<file path="src/rtl/output_layer_accumulator_pkg.sv">
// Shared constants, FSM encoding and the saturating accumulate used by every lane
// of the classifier output layer.
package output_layer_pkg;

  localparam int NUM_SIZE  = 26;
  localparam int NUM_OUT   = 10;
  localparam int NUM_IN    = 64;
  localparam int IN_SIZE   = 8;
  localparam int W_SIZE    = 8;
  localparam int PROD_SIZE = IN_SIZE + W_SIZE;
  localparam int CNT_W     = $clog2(NUM_IN + 1);

  typedef enum logic [1:0] {
    IDLE  = 2'd0,
    ACCUM = 2'd1,
    DRAIN = 2'd2,
    DONE  = 2'd3
  } state_e;

  // One guard bit catches overflow; the result clamps every time, never sticks.
  function automatic logic signed [NUM_SIZE-1:0] sat_add(
    input logic signed [NUM_SIZE-1:0]  acc,
    input logic signed [PROD_SIZE-1:0] prod
  );
    logic signed [NUM_SIZE:0] sum;
    sum = {acc[NUM_SIZE-1], acc} + {{(NUM_SIZE+1-PROD_SIZE){prod[PROD_SIZE-1]}}, prod};
    if (sum[NUM_SIZE] != sum[NUM_SIZE-1]) begin
      return sum[NUM_SIZE] ? {1'b1, {(NUM_SIZE-1){1'b0}}} : {1'b0, {(NUM_SIZE-1){1'b1}}};
    end
    return sum[NUM_SIZE-1:0];
  endfunction

endpackage

</file>
<file path="src/rtl/output_layer_accumulator_if.sv">
// Frame control, feature/weight stream and packed score result of the output layer.
interface output_layer_accumulator_if;
  import output_layer_pkg::*;

  logic                         Start;
  logic [NUM_SIZE*NUM_OUT-1:0]  Bias;
  logic                         InValid;
  logic                         InReady;
  logic [IN_SIZE-1:0]           InFeature;
  logic [W_SIZE*NUM_OUT-1:0]    InWeights;
  logic [NUM_SIZE*NUM_OUT-1:0]  Num;
  logic                         NumValid;
  logic                         Busy;

  modport master (
    output Start, Bias, InValid, InFeature, InWeights,
    input  InReady, Num, NumValid, Busy
  );

  modport slave (
    input  Start, Bias, InValid, InFeature, InWeights,
    output InReady, Num, NumValid, Busy
  );
endinterface

</file>
<file path="src/rtl/output_layer_accumulator_lane.sv">
// One accumulator lane: registered feature*weight product followed by a
// saturating add into the bias-initialised accumulator.
module sat_mac_lane
  import output_layer_pkg::*;
(
  input  logic                        clk_i,
  input  logic                        rst_ni,
  input  logic                        load_i,
  input  logic signed [NUM_SIZE-1:0]  bias_i,
  input  logic                        beat_i,
  input  logic signed [IN_SIZE-1:0]   feature_i,
  input  logic signed [W_SIZE-1:0]    weight_i,
  output logic signed [NUM_SIZE-1:0]  acc_next_o
);

  logic signed [PROD_SIZE-1:0] prod_q, prod_d;
  logic                        prod_valid_q;
  logic signed [NUM_SIZE-1:0]  acc_q, acc_d;

  always_comb begin
    prod_d = feature_i * weight_i;
    acc_d  = acc_q;
    if (load_i) begin
      acc_d = bias_i;
    end else if (prod_valid_q) begin
      acc_d = sat_add(acc_q, prod_q);
    end
  end

  // The top captures the next-state value so the final add lands in Num on the same edge.
  assign acc_next_o = acc_d;

  always_ff @(posedge clk_i or negedge rst_ni) begin
    if (!rst_ni) begin
      prod_q       <= '0;
      prod_valid_q <= 1'b0;
      acc_q        <= '0;
    end else begin
      prod_valid_q <= beat_i;
      if (beat_i) begin
        prod_q <= prod_d;
      end
      acc_q <= acc_d;
    end
  end

endmodule

</file>
<file path="src/rtl/output_layer_accumulator.sv">
// Classifier output layer: frame FSM, beat counter and result register around
// NUM_OUT independent saturating MAC lanes.
module output_layer_accumulator
  import output_layer_pkg::*;
(
  input  logic                        Clock,
  input  logic                        GlobalResetN,
  output_layer_accumulator_if.slave   bus
);

  state_e                       state_q, state_d;
  logic [CNT_W-1:0]             cnt_q, cnt_d;
  logic [NUM_SIZE*NUM_OUT-1:0]  num_q;
  logic                         num_valid_q, num_valid_d;
  logic                         load;
  logic                         beat;
  logic                         capture;
  logic                         in_ready;
  logic                         busy;
  logic [NUM_SIZE*NUM_OUT-1:0]  acc_next;

  always_comb begin
    state_d     = state_q;
    cnt_d       = cnt_q;
    num_valid_d = num_valid_q;
    load        = 1'b0;
    beat        = 1'b0;
    capture     = 1'b0;
    in_ready    = 1'b0;
    busy        = 1'b0;
    case (state_q)
      IDLE, DONE: begin
        if (bus.Start) begin
          load        = 1'b1;
          cnt_d       = '0;
          num_valid_d = 1'b0;
          state_d     = ACCUM;
        end
      end
      ACCUM: begin
        in_ready = 1'b1;
        busy     = 1'b1;
        beat     = bus.InValid;
        if (beat) begin
          cnt_d = cnt_q + 1'b1;
          if (cnt_q == CNT_W'(NUM_IN - 1)) begin
            state_d = DRAIN;
          end
        end
      end
      DRAIN: begin
        busy        = 1'b1;
        capture     = 1'b1;
        num_valid_d = 1'b1;
        state_d     = DONE;
      end
      default: state_d = IDLE;
    endcase
  end

  always_ff @(posedge Clock or negedge GlobalResetN) begin
    if (!GlobalResetN) begin
      state_q     <= IDLE;
      cnt_q       <= '0;
      num_q       <= '0;
      num_valid_q <= 1'b0;
    end else begin
      state_q     <= state_d;
      cnt_q       <= cnt_d;
      num_valid_q <= num_valid_d;
      if (capture) begin
        num_q <= acc_next;
      end
    end
  end

  for (genvar gi = 0; gi < NUM_OUT; gi++) begin : g_lane
    sat_mac_lane u_lane (
      .clk_i      (Clock),
      .rst_ni     (GlobalResetN),
      .load_i     (load),
      .bias_i     (bus.Bias[NUM_SIZE*gi +: NUM_SIZE]),
      .beat_i     (beat),
      .feature_i  (bus.InFeature),
      .weight_i   (bus.InWeights[W_SIZE*gi +: W_SIZE]),
      .acc_next_o (acc_next[NUM_SIZE*gi +: NUM_SIZE])
    );
  end

  assign bus.InReady  = in_ready;
  assign bus.Busy     = busy;
  assign bus.Num      = num_q;
  assign bus.NumValid = num_valid_q;

endmodule
</file>
<file path="src/flat_wrapper.sv">
// flat-port wrapper written by rule: the top's interface ports become plain ports
module output_layer_accumulator_flat import output_layer_pkg::*;
  (Clock, GlobalResetN, bus_Start, bus_Bias, bus_InValid, bus_InFeature, bus_InWeights, bus_InReady, bus_Num, bus_NumValid, bus_Busy);
  output_layer_accumulator_if bus_i ();
  input  logic Clock;
  input  logic GlobalResetN;
  input wire logic [$bits(bus_i.Start)-1:0] bus_Start;
  input wire logic [$bits(bus_i.Bias)-1:0] bus_Bias;
  input wire logic [$bits(bus_i.InValid)-1:0] bus_InValid;
  input wire logic [$bits(bus_i.InFeature)-1:0] bus_InFeature;
  input wire logic [$bits(bus_i.InWeights)-1:0] bus_InWeights;
  output wire logic [$bits(bus_i.InReady)-1:0] bus_InReady;
  output wire logic [$bits(bus_i.Num)-1:0] bus_Num;
  output wire logic [$bits(bus_i.NumValid)-1:0] bus_NumValid;
  output wire logic [$bits(bus_i.Busy)-1:0] bus_Busy;
  assign bus_i.Start = bus_Start;
  assign bus_i.Bias = bus_Bias;
  assign bus_i.InValid = bus_InValid;
  assign bus_i.InFeature = bus_InFeature;
  assign bus_i.InWeights = bus_InWeights;
  assign bus_InReady = bus_i.InReady;
  assign bus_Num = bus_i.Num;
  assign bus_NumValid = bus_i.NumValid;
  assign bus_Busy = bus_i.Busy;
  output_layer_accumulator u_core (.Clock(Clock), .GlobalResetN(GlobalResetN), .bus(bus_i));
endmodule
</file>
<file path="config.mk">
export PLATFORM = ihp-sg13g2
export DESIGN_NAME = output_layer_accumulator_flat
export DESIGN_NICKNAME = d
export VERILOG_FILES = /design/src/rtl/output_layer_accumulator_pkg.sv /design/src/rtl/output_layer_accumulator_if.sv /design/src/rtl/output_layer_accumulator_lane.sv /design/src/rtl/output_layer_accumulator.sv /design/src/flat_wrapper.sv
export SDC_FILE = /design/constraint.sdc
export NUM_CORES = 2
export LEC_CHECK = 0
export BUFFER_PORTS_ARGS = -buffer_cell sg13g2_buf_2
export CAP_MARGIN = 20
export CORE_UTILIZATION = 40
export DETAILED_ROUTE_END_ITERATION = 10
export GPL_TIMING_DRIVEN = 0
export PLACE_DENSITY_LB_ADDON = 0.15
export SYNTH_ARGS = -nofsm -noshare
export SYNTH_HDL_FRONTEND = slang
export SYNTH_SLANG_ARGS = --single-unit
</file>
<file path="constraint.sdc">
create_clock -name Clock -period 3.9 [get_ports Clock]
set_input_delay 0.39 -clock Clock [delete_from_list [all_inputs] [get_ports Clock]]
set_output_delay 0.39 -clock Clock [all_outputs]
set_load 0.1 [all_outputs]
</file>
Word-level counts from Yosys, hierarchy flattened
Index checks and enable logic that the tools add are counted.

Memory bits (writable): 0. Memories kept: 0. Bits in registers: 691. Logic and storage cells: 166. Output and inout bits: 263. Bits in latches: 0. Bits in read-only memories: 0.

Reductions and logical operators: 8. $mul: 10. Mux-type cells: 95. Shift-type cells: 0. Eq/ne operators: 17. Bitwise operators: 0. Add/subtract/negate cells: 11. Magnitude comparators: 0. Divide/modulo/power cells: 0.

Operator list (count): $mux 26 (50); $add 26x16->27 (10); $mul 8x8->16 (10); $mux 1 (37); $mux 7 (2); $pmux 7 s2 (1); $ne 1x1->1 (10); $add 7x1->7 const B (1); $eq 7x6->1 const B (1); $mux 2 (3); $pmux 2 s3 (1); $reduce_and 3->1 (2); $eq 2x2->1 const B (2); $ne 2x2->1 const B (2); $reduce_bool 2->1 (2); $reduce_or 2->1 (2); $eq 2x1->1 const B (1); $logic_not 2->1 (1); $ne 2x1->1 const B (1); $pmux 1 s2 (1); $reduce_and 2->1 (1).

Depth between registers and ports, before layout
Depth in word-level cells: 8. Depth in mapped cells: 28. Mapped depth without buffers: 20.

Hierarchy
From an unflattened synthesis, not the netlist that was laid out.

Cells, all modules: 10612. Area, all modules: 135068.5 sq um.

Modules (own cells, without submodules): sat_mac_lane (area each 11607.4 sq um, instances 10, cells each 1000); output_layer_accumulator (area each 18994.9 sq um, instances 1, cells each 612).

Worst setup path before layout
No wires, ideal clock.

Path kind: input to register. Start: input bus_InFeature[4]. End: register u_core.g_lane[6].u_lane.prod_q[14]. Stages: 26. Setup slack: 0.802 ns. Arrival time: 2.970 ns. Setup time: 0.128 ns. Path buffers: 6. Data required time: 3.772 ns. Cell sequence: buf_16 -> nand2b_1 -> buf_4 -> o21ai_1 -> a22oi_1 -> xnor2_1 -> nor2b_1 -> o21ai_1 -> xor2_1 -> xnor2_1 -> o21ai_1 -> buf_4 -> and2_1 -> buf_4 -> a21o_1 -> a221oi_1 -> buf_8 -> a21oi_2 -> nor4_2 -> nand2b_2 -> nand3_1 -> buf_4 -> a22oi_1 -> o21ai_1 -> xnor2_1 -> o21ai_1.

Longest elaborated chain between the ends: 1.

RTL lines: start: declaration (line flat_wrapper.sv:10) `input wire logic [$bits(bus_i.InFeature)-1:0] bus_InFeature;`; $mul 8x8->16 (line output_layer_accumulator_lane.sv:21) `prod_d = feature_i * weight_i;`; end signal: assignment (line output_layer_accumulator_lane.sv:41) `prod_q <= prod_d;`; end: declaration (line output_layer_accumulator_lane.sv:16) `logic signed [PROD_SIZE-1:0] prod_q, prod_d;`.

No other way between the ends. A chain may end at the register's enable or synchronous reset.

Worst setup path in the final report
Start: input bus_InFeature[3]. End: register u_core.g_lane[8].u_lane.prod_q[14].

Longest elaborated chain between the ends: 1.

RTL lines (line): $mul 8x8->16 (output_layer_accumulator_lane.sv:21); end signal: assignment (output_layer_accumulator_lane.sv:41); end: declaration (output_layer_accumulator_lane.sv:16).

No other way between the ends.

==> flow_metrics.py <==
metrics = {
    "synth": {
        "synthDistinctLibCells": 41,
        "ys_ff_latch": 691,
        "avgSynthCellArea_sq_um": 12.5,
        "synth_area_sq_um": 132000,
        "synth_nets": 10900,
        "yosysSeqAreaShare": 0.256,
        "syn_inst": 10500,
        "ys_warn_count": 1,
    },
    "floorplanning": {
        "taps": 0,
        "fp.dieH_um": 610,
        "die_area_sq_um": 372000,
        "die_w_um": 610,
        "initial_core_util": 0.403,
        "core_region_area_sq_um": 328000,
        "pin_count": 615,
        "fp-row-count": 151,
    },
    "grt": {
        "use_metal3": 0.276,
        "grt_pass1_wl_um": 661000,
        "grt_pass1_vias": 75800,
        "busiest_layer": "Metal2",
        "overflow": 0,
        "antenna_found_initial": 14,
        "grtUsagemetal2": 0.346,
        "grt.total_usage": 0.162,
        "use_metal4": 0.0260,
        "grt_max_degree": 17,
    },
    "layout": {
        "fin_cells": 11900,
        "drive_above_1_share": 0.122,
        "n_fill_cell": 20700,
        "regArea_sq_um": 33900,
        "multi_input_area_sq_um": 82200,
        "design_area_sq_um": 149000,
        "syn_to_final_growth_pct": 12.4,
        "nNetsFinal": 12200,
    },
    "sta": {
        "setup_viol": 0,
        "rsz0062_at_grt": "yes",
        "slew_headroom": 0.717,
        "tightest_slew_ns": 0.710,
        "skew_ns": 0.0152,
        "max_freq_ghz": 0.258,
        "hold_viol_final": 0,
        "drv_slew": 0,
        "fanout_violations": 1,
        "finalCriticalPeriod_ns": 3.87,
        "fin_ws_ns": 0.0309,
        "tns_ns": 0,
        "fin_crit_sh": 0.992,
    },
    "status": {
        "violations": "max-fanout violations",
        "status": "finished, violations left",
    },
    "placement": {
        "preCtsSetupSlack_ns": -3.70,
        "placed_area_sq_um": 141000,
        "hpwl_um": 415000,
        "io_buffers": 525,
        "dpl.cell_count": 11700,
        "place_congestion": 0.543,
    },
    "clock_tree": {
        "ctsHoldBuffers": 0,
        "clkTransAtPathRegs_ns": 0.03,
        "cts.htree.levels": 4,
        "cts_sinks": 691,
        "clock_latency_ns": 0.38,
        "cts_buffers": 104,
        "max-clock-path-buffers": 3,
        "cts_tree": "done",
        "cts_root_buffer": "buf_16",
    },
    "worst_setup_path": {
        "critical_path.max_stage_delay_ns": 0.20,
        "cp.arrival_ns": 4.11,
        "slowest_stage": "xnor2_1",
        "crit_type": "input port to flip-flop",
        "cp.required_ns": 4.14,
        "cp-start-kind": "input port",
        "crit_family": "buffers and inverters",
        "critPathMaxFanout": 8,
        "path_buf_inv": 14,
        "cp-end-kind": "flip-flop",
        "path_common_cell": "buf_8",
    },
    "job": {
        "drv_cap": 0,
    },
    "pwr": {
        "p_per_area_nw_per_um2": 302,
        "p_leak_nw": 12000,
        "finalPower_mw": 44.9,
        "vdd_ir_drop_max_mv": 12.5,
    },
    "route": {
        "first_iter_violations": 6958,
        "via_count": 80300,
        "drc_errors": 0,
        "wl_um": 487000,
        "wire_per_inst_um": 41.0,
        "via_per_inst": 6.77,
        "drt.antenna.violating_nets": 0,
        "first_pass_iters": 5,
    },
    "hold_path": {
        "hold_class": "input port to flip-flop",
    },
}
==> cells in the final DEF (no fill, tap or decap), drive strengths merged <==
cell	count
nor4	65
nor2b	185
a21o	243
a21oi	682
or4	7
and4	15
nand2	1513
inv	314
and2	264
xor2	331
nand3b	32
or2	206
nand4	75
xnor2	959
o21ai	1379
antennanp	1
buf	2799
nor3	233
mux2	303
or3	34
a221oi	106
nand2b	261
nand3	179
a22oi	231
nor2	720
and3	43
dfrbpq	691
==> worst min-delay path, cell delays in order <==
cell	delay, ns
buf_2	0.06
nand2_1	0.03
o21ai_1	0.04
==> repair_timing <==
item / CTS / global route
setup buffers: 23 / 48
gates resized for setup: 215 / 108
endpoints found under the setup margin: 131 / 83
pin swaps: 27 / 57
gates cloned: 0 / 0
==> final cells by class <==
type	instances	area share
multi-input combinational	8066	0.553
sequential	691	0.228
buffer	1472	0.0996
timing repair buffer	1214	0.0735
clock buffer	113	0.0345
inverter	312	0.0116
clock inverter	2	0.000110
antenna	1	0.0000366
==> through the flow <==
| step | util | hold slack, ns |
|---|---|---|
| 2_1_floorplan | - | 0.273 |
| 3_3_place_gp | 0.418 | 0.271 |
| 3_5_place_dp | 0.432 | 0.275 |
| 4_1_cts | 0.450 | 0.0717 |
| 5_1_grt | 0.454 | 0.0598 |
| 6_report | 0.454 | 0.191 |
==> metal layers <==
metal | share of wire | wire length, um
Metal3 | 0.47 | 227000
Metal4 | 0.10 | 49100
Metal5 | 0.015 | 7120
Metal2 | 0.42 | 204000
==> flip-flops by register name, indices dropped and copies added (netlist names) <==
name / count
u_core.g_lane.u_lane.acc_q: 260
u_core.cnt_q: 7
u_core.g_lane.u_lane.prod_valid_q: 1
u_core.bus.NumValid: 1
u_core.state_q: 2
u_core.g_lane.u_lane.prod_q: 160
u_core.bus.Num: 260
==> final timing paths <==
check | from | endpoint | slack (ns) | cells past startpoint
setup / recovery | bus_InFeature[3] | u_core.g_lane[8].u_lane.prod_q[14] | 0.03 | 30
setup reg to reg | u_core.g_lane[0].u_lane.prod_q[0] | u_core.bus.Num[2] | 0.22 | 27
hold / removal | bus_Bias[235] | u_core.g_lane[9].u_lane.acc_q[1] | 0.19 | 3
hold reg to reg | u_core.bus.Num[18] | u_core.bus.Num[18] | 0.28 | 2
max in group asynchronous | GlobalResetN | u_core.g_lane[0].u_lane.prod_q[0] | 1.66 | 8
min in group asynchronous | GlobalResetN | u_core.bus.Num[28] | 0.79 | 3
==> cells by family (layout without fill, tap and decap cells) <==
logic type | Yosys count | after routing | synth area share
flops | 691 | 691 | 0.256
other cells | 0 | 1 | 0
simple gates | 3832 | 3832 | 0.241
xor+xnor | 1290 | 1290 | 0.142
buf+inv | 1784 | 3113 | 0.123
mux | 303 | 303 | 0.0416
compound gates | 2641 | 2641 | 0.197
==> power by group <==
group / internal (mW) / switching, mW
Sequential: 13.0 / 0.555
Combinational: 9.36 / 15.4
Clock: 4.21 / 2.34
==> synth_stat cells (all sizes together) <==
cell type  count  area share
a221oi       106       0.012
a22oi        231       0.019
and3          43      0.0041
a21o         243       0.023
xor2         331       0.036
a21oi        682       0.048
or2          206       0.014
nor2b        185       0.013
inv          312       0.013
nor3         233       0.016
mux2         303       0.042
xnor2        959        0.11
nand3        179       0.012
buf         1472        0.11
dfrbpq       691        0.26
nor4          65      0.0057
and4          15      0.0016
nand4         75      0.0062
nor2         720       0.040
o21ai       1379       0.095
and2         264       0.018
nand3b        32      0.0031
nand2       1513       0.084
or4            7     0.00077
or3           34      0.0033
nand2b       261       0.018
(Power assumes the default switching activity.)
